===== src/rtl/shiftreg_seq_ctrl.sv =====
// shiftreg_seq_ctrl: load-then-shift sequencer for a mux+DFF shift register.
// Optional abort path is compiled in when SEQ_ABORT_EN is defined.
module shiftreg_seq_ctrl #(
  parameter int WIDTH = 4,
  localparam int CNT_W = $clog2(WIDTH) + 1
) (
  input  logic             clk,
  input  logic             areset_n,
  input  logic             start,
  input  logic [WIDTH-1:0] data_in,
  input  logic             fill_in,
  input  logic             hold,
`ifdef SEQ_ABORT_EN
  input  logic             abort,
  output logic             aborted,
`endif
  output logic             busy,
  output logic             ld,
  output logic             shift_ena,
  output logic [WIDTH-1:0] r_out,
  output logic             w_out,
  output logic [CNT_W-1:0] bit_cnt,
  output logic             done
);

  typedef enum logic [1:0] {
    IDLE,
    LOAD,
    SHIFT,
    DONE
  } state_t;

  localparam logic [CNT_W-1:0] LAST = CNT_W'(WIDTH);

  state_t           state;
  state_t           state_n;
  logic             busy_n;
  logic             ld_n;
  logic             se_n;
  logic             done_n;
  logic             w_n;
  logic [WIDTH-1:0] r_n;
  logic [CNT_W-1:0] cnt_n;
  logic [CNT_W-1:0] cnt_inc;
`ifdef SEQ_ABORT_EN
  logic             aborted_n;
`endif

  // count the strobe currently on the bus as completed at this edge
  assign cnt_inc = bit_cnt + {{(CNT_W-1){1'b0}}, shift_ena};

  // next state and next registered outputs
  always_comb begin
    state_n = state;
    busy_n  = 1'b0;
    ld_n    = 1'b0;
    se_n    = 1'b0;
    done_n  = 1'b0;
    r_n     = r_out;
    w_n     = w_out;
    cnt_n   = bit_cnt;
`ifdef SEQ_ABORT_EN
    aborted_n = 1'b0;
`endif
    unique case (state)
      IDLE: begin
        if (start) begin
          r_n     = data_in;
          w_n     = fill_in;
          cnt_n   = '0;
          busy_n  = 1'b1;
          ld_n    = 1'b1;
          state_n = LOAD;
        end
      end
      LOAD: begin
        busy_n  = 1'b1;
        se_n    = ~hold;
        state_n = SHIFT;
      end
      SHIFT: begin
        busy_n = 1'b1;
        cnt_n  = cnt_inc;
        if (cnt_inc == LAST) begin
          done_n  = 1'b1;
          state_n = DONE;
        end else begin
          se_n = ~hold;
        end
      end
      DONE: begin
        state_n = IDLE;
      end
      default: begin
        state_n = IDLE;
      end
    endcase
`ifdef SEQ_ABORT_EN
    if (abort && (state == LOAD || state == SHIFT)) begin
      state_n   = IDLE;
      busy_n    = 1'b0;
      ld_n      = 1'b0;
      se_n      = 1'b0;
      done_n    = 1'b0;
      cnt_n     = bit_cnt;
      aborted_n = 1'b1;
    end
`endif
  end

  // state and output registers
  always_ff @(posedge clk or negedge areset_n) begin
    if (!areset_n) begin
      state     <= IDLE;
      busy      <= 1'b0;
      ld        <= 1'b0;
      shift_ena <= 1'b0;
      done      <= 1'b0;
      r_out     <= '0;
      w_out     <= 1'b0;
      bit_cnt   <= '0;
`ifdef SEQ_ABORT_EN
      aborted   <= 1'b0;
`endif
    end else begin
      state     <= state_n;
      busy      <= busy_n;
      ld        <= ld_n;
      shift_ena <= se_n;
      done      <= done_n;
      r_out     <= r_n;
      w_out     <= w_n;
      bit_cnt   <= cnt_n;
`ifdef SEQ_ABORT_EN
      aborted   <= aborted_n;
`endif
    end
  end

endmodule

===== config.mk =====
export PLATFORM = asap7
export DESIGN_NAME = shiftreg_seq_ctrl
export DESIGN_NICKNAME = d
export VERILOG_FILES = /design/src/rtl/shiftreg_seq_ctrl.sv
export SDC_FILE = /design/constraint.sdc
export NUM_CORES = 1
export LEC_CHECK = 0
export BUFFER_PORTS_ARGS = -buffer_cell BUFx2_ASAP7_75t_R
export CELL_PAD_IN_SITES_DETAIL_PLACEMENT = 0
export CELL_PAD_IN_SITES_GLOBAL_PLACEMENT = 1
export CORE_MARGIN = 1.2
export CORE_UTILIZATION = 37
export CORNER = TC
export DETAILED_ROUTE_END_ITERATION = 10
export GPL_TIMING_DRIVEN = 0
export PLACE_DENSITY = 0.79
export REMOVE_ABC_BUFFERS = 1
export SLEW_MARGIN = 20
export SYNTH_ARGS = -nofsm -noshare
export SYNTH_HDL_FRONTEND = slang
export SYNTH_SLANG_ARGS = --single-unit

===== constraint.sdc =====
# times in ps, capacitances in fF
create_clock -name clk -period 190 [get_ports clk]
set_input_delay 0 -clock clk [delete_from_list [all_inputs] [get_ports clk]]
set_output_delay 0 -clock clk [all_outputs]
set_load 1 [all_outputs]

==> results.cfg <==
[synth]
yosys.area.top_type = DFFASRHQNx1
syn_avg_cell_area_sq_um = 0.152
synthArstFlopShare_pct = 100
synth_top_area_share_pct = 52.0
synthTopCellsByArea = DFFASRHQNx1, INVx1, AO21x2, OA21x2, NOR2x1
synth-main-ff-cell = DFFASRHQNx1
synth.distinct_cells = 22
netlist_instances = 67
syn-cell-area_sq_um = 10.2
yosys_warnings = 1
seq_area_frac_synth_pct = 52.0
synth_common_cells = DFFASRHQNx1, INVx1, AO21x2, OA21x2
synth.most_common_cell = DFFASRHQNx1
ys_ff_latch = 14

[detailed_routing]
wl_per_cell_microns = 1.16
drt-total-wl_microns = 186
viasPerCell = 4.95
drtPass1Iterations = 2
antenna_left = 0
wl_m3_microns = 87
vias = 797
drt-m2-wl_microns = 68
drc = 0
drt_iter0_drc = 17
m4_length_microns = 9

[sta]
finalHoldViolCount = 0
layout_min_cycle_time_ps = 187
final-setup-viol-count = 0
drv_slew = 0
slew_headroom_pct = 80.8
finClkSkew_ps = 2.88
rsz0062_at_grt = true
period_share_pct = 98.6
fmaxAchievable_mhz = 5340
tightest_slew_ps = 61.5

[setup_path]
end_kind = flop
ff2ff_setup_slack_ps = 3
cpMaxStageDelayCell = DFFASRHQNx1
cp.arrival_ps = 214
crit_path_max_incr_delay_ps = 75
cp.required_ps = 217
r2r_end = bit_cnt[2]
crit_chain = NOR3x1 -> OR4x1 -> OAI21x1 -> AO21x2
path_max_fanout = 4
rr_worst_depth = 4
r2r-start = bit_cnt[1]
crit_type = reg2reg
start_kind = flop

[cts]
cts_sinks = 14
clk_latency_ps = 41
cts.clk_slew.worst_paths_ps = 24
h-tree-depth = 1
post_cts_resized = 0
cts.path.max_buffers = 2
cts_made_buffers = 3
cts_root_buffer = BUFx2
cts_tree = built

[run]
maxCapViolCount = 0

[min_path]
whs_path_depth = 5
min_path_type = in2reg
worstHoldEndpoint = r_out[2]
hp-start = data_in[2]

[placement]
dp_cells = 133
postPlaceCellArea_sq_um = 12.7
io_buffers = 20
gp_congestion = 0.451
dp_hpwl_microns = 130

[global_routing]
track_usage_pct = 4.40
grt_pass1_wl_microns = 327
grt_pass1_vias = 773
grt_max_degree = 15
grt_overflow = 0

[pwr]
powerDensity_nw_per_um2 = 28500
ir_drop_v = 0.0101
leakage_uw = 0.0105

[floorplanning]
num_rows = 18
die_height_microns = 7.65
die_area_sq_um = 58.6
fp.dieW_microns = 7.65
core-area_sq_um = 25.2
initial_utilization_pct = 40.5
pin_count = 21

[final_layout]
nets = 136
antennaDiodeCount = 0
final_area_sq_um = 14.9
instances_no_fill = 161
drive_gt1_share_pct = 51.2
syn_to_final_growth_pct = 46.1

[status]
outcome = completed
-- metal layers --
| metal | global-route usage, % | share of wire, % |
|---|---|---|
| M7 | 0 | 0 |
| M6 | 0 | 0 |
| M5 | 3.62 | 11 |
| M4 | 0.917 | 4.8 |
| M3 | 8.32 | 47 |
| M2 | 8.88 | 37 |
-- registers in the layout, indices dropped and copies added (netlist names) --
name and flops:
bit_cnt 3, busy 1, done 1, ld 1
r_out 4, shift_ena 1, state 2, w_out 1
-- layout make-up --
| type | instances | area, sq um |
|---|---|---|
| timing repair buffer | 45 | 3.43 |
| tap | 36 | 1.05 |
| multi-input combinational | 34 | 3.59 |
| sequential | 14 | 5.31 |
| clock buffer | 3 | 0.219 |
| tie | 14 | 0.612 |
| inverter | 15 | 0.714 |
| fill | 142 | 10.3 |
-- how the worst max path moves through the flow --
stage / start / to / slack (ps) / depth (start not counted)
after floorplan: state[0] / bit_cnt[1] / -15 / 4
after global placement: state[0] / bit_cnt[1] / -26 / 4
after detailed placement: state[0] / bit_cnt[1] / -26 / 4
after CTS: bit_cnt[0] / bit_cnt[1] / 4 / 4
after global routing: bit_cnt[0] / bit_cnt[2] / -4 / 4
final: bit_cnt[1] / bit_cnt[2] / 3 / 4
-- logic make-up (layout without fill, tap and decap cells) --
group	after synthesis	in the layout	share of synthesized area, %
other	1	14	0.429
xor gates and xnor gates	1	1	1.57
DFF	14	14	52.0
AOI/OAI and AO/OA	17	17	17.4
buffers and inverters	18	63	12.4
and+or+nand+nor	16	16	16.1
-- per-stage QoR --
stage	TNS [ps]	hold WS, ps	power, uW	utilization (%)	worst slack [ps]
after floorplan	-22.3	-21.2	296	-	-15.1
after global placement	-68.7	7.51	344	50.5	-25.5
after detailed placement	-77.1	7.80	346	50.5	-26.3
after CTS	0	3.24	427	59.2	3.65
after global routing	-6.32	3.62	446	59.2	-3.73
final	0	4.67	425	59.2	2.60
-- layout by cell type, fill, tap and decap left out --
cell,n
AO21x2,5
BUFx2,38
OAI22x1,1
OAI21x1,3
NOR2x1,4
NAND2x1,1
NOR3x1,1
DFFASRHQNx1,14
BUFx3,10
INVx1,12
INVx2,2
INVx3,1
OR4x1,2
XOR2x2,1
AND3x1,1
AO21x1,3
TIEHIx1,14
AND3x4,1
AND3x2,1
OA21x2,5
OR3x1,4
AND4x1,1
-- critical path: cells and delay by family (launching register included) --
family | cells | cell delay, ps
simple gates | 2 | 71
flops | 1 | 75
compound gates | 2 | 27
-- timing repair --
item / CTS / global route
hold buffers: 15 / 0
endpoints found under the setup margin: 10 / 3
setup buffers: 10 / 0
endpoints found under the hold margin: 23 / 0
pin swaps: 1 / 1
-- power by group --
| group | internal, uW | total, uW | switching (uW) |
|---|---|---|---|
| combinational | 126 | 226 | 99.5 |
| clock | 16.4 | 41.9 | 25.5 |
| sequential | 129 | 158 | 28.5 |
| total | 272 | 425 | 153 |
Note: power is estimated with default switching activity, not from simulation.
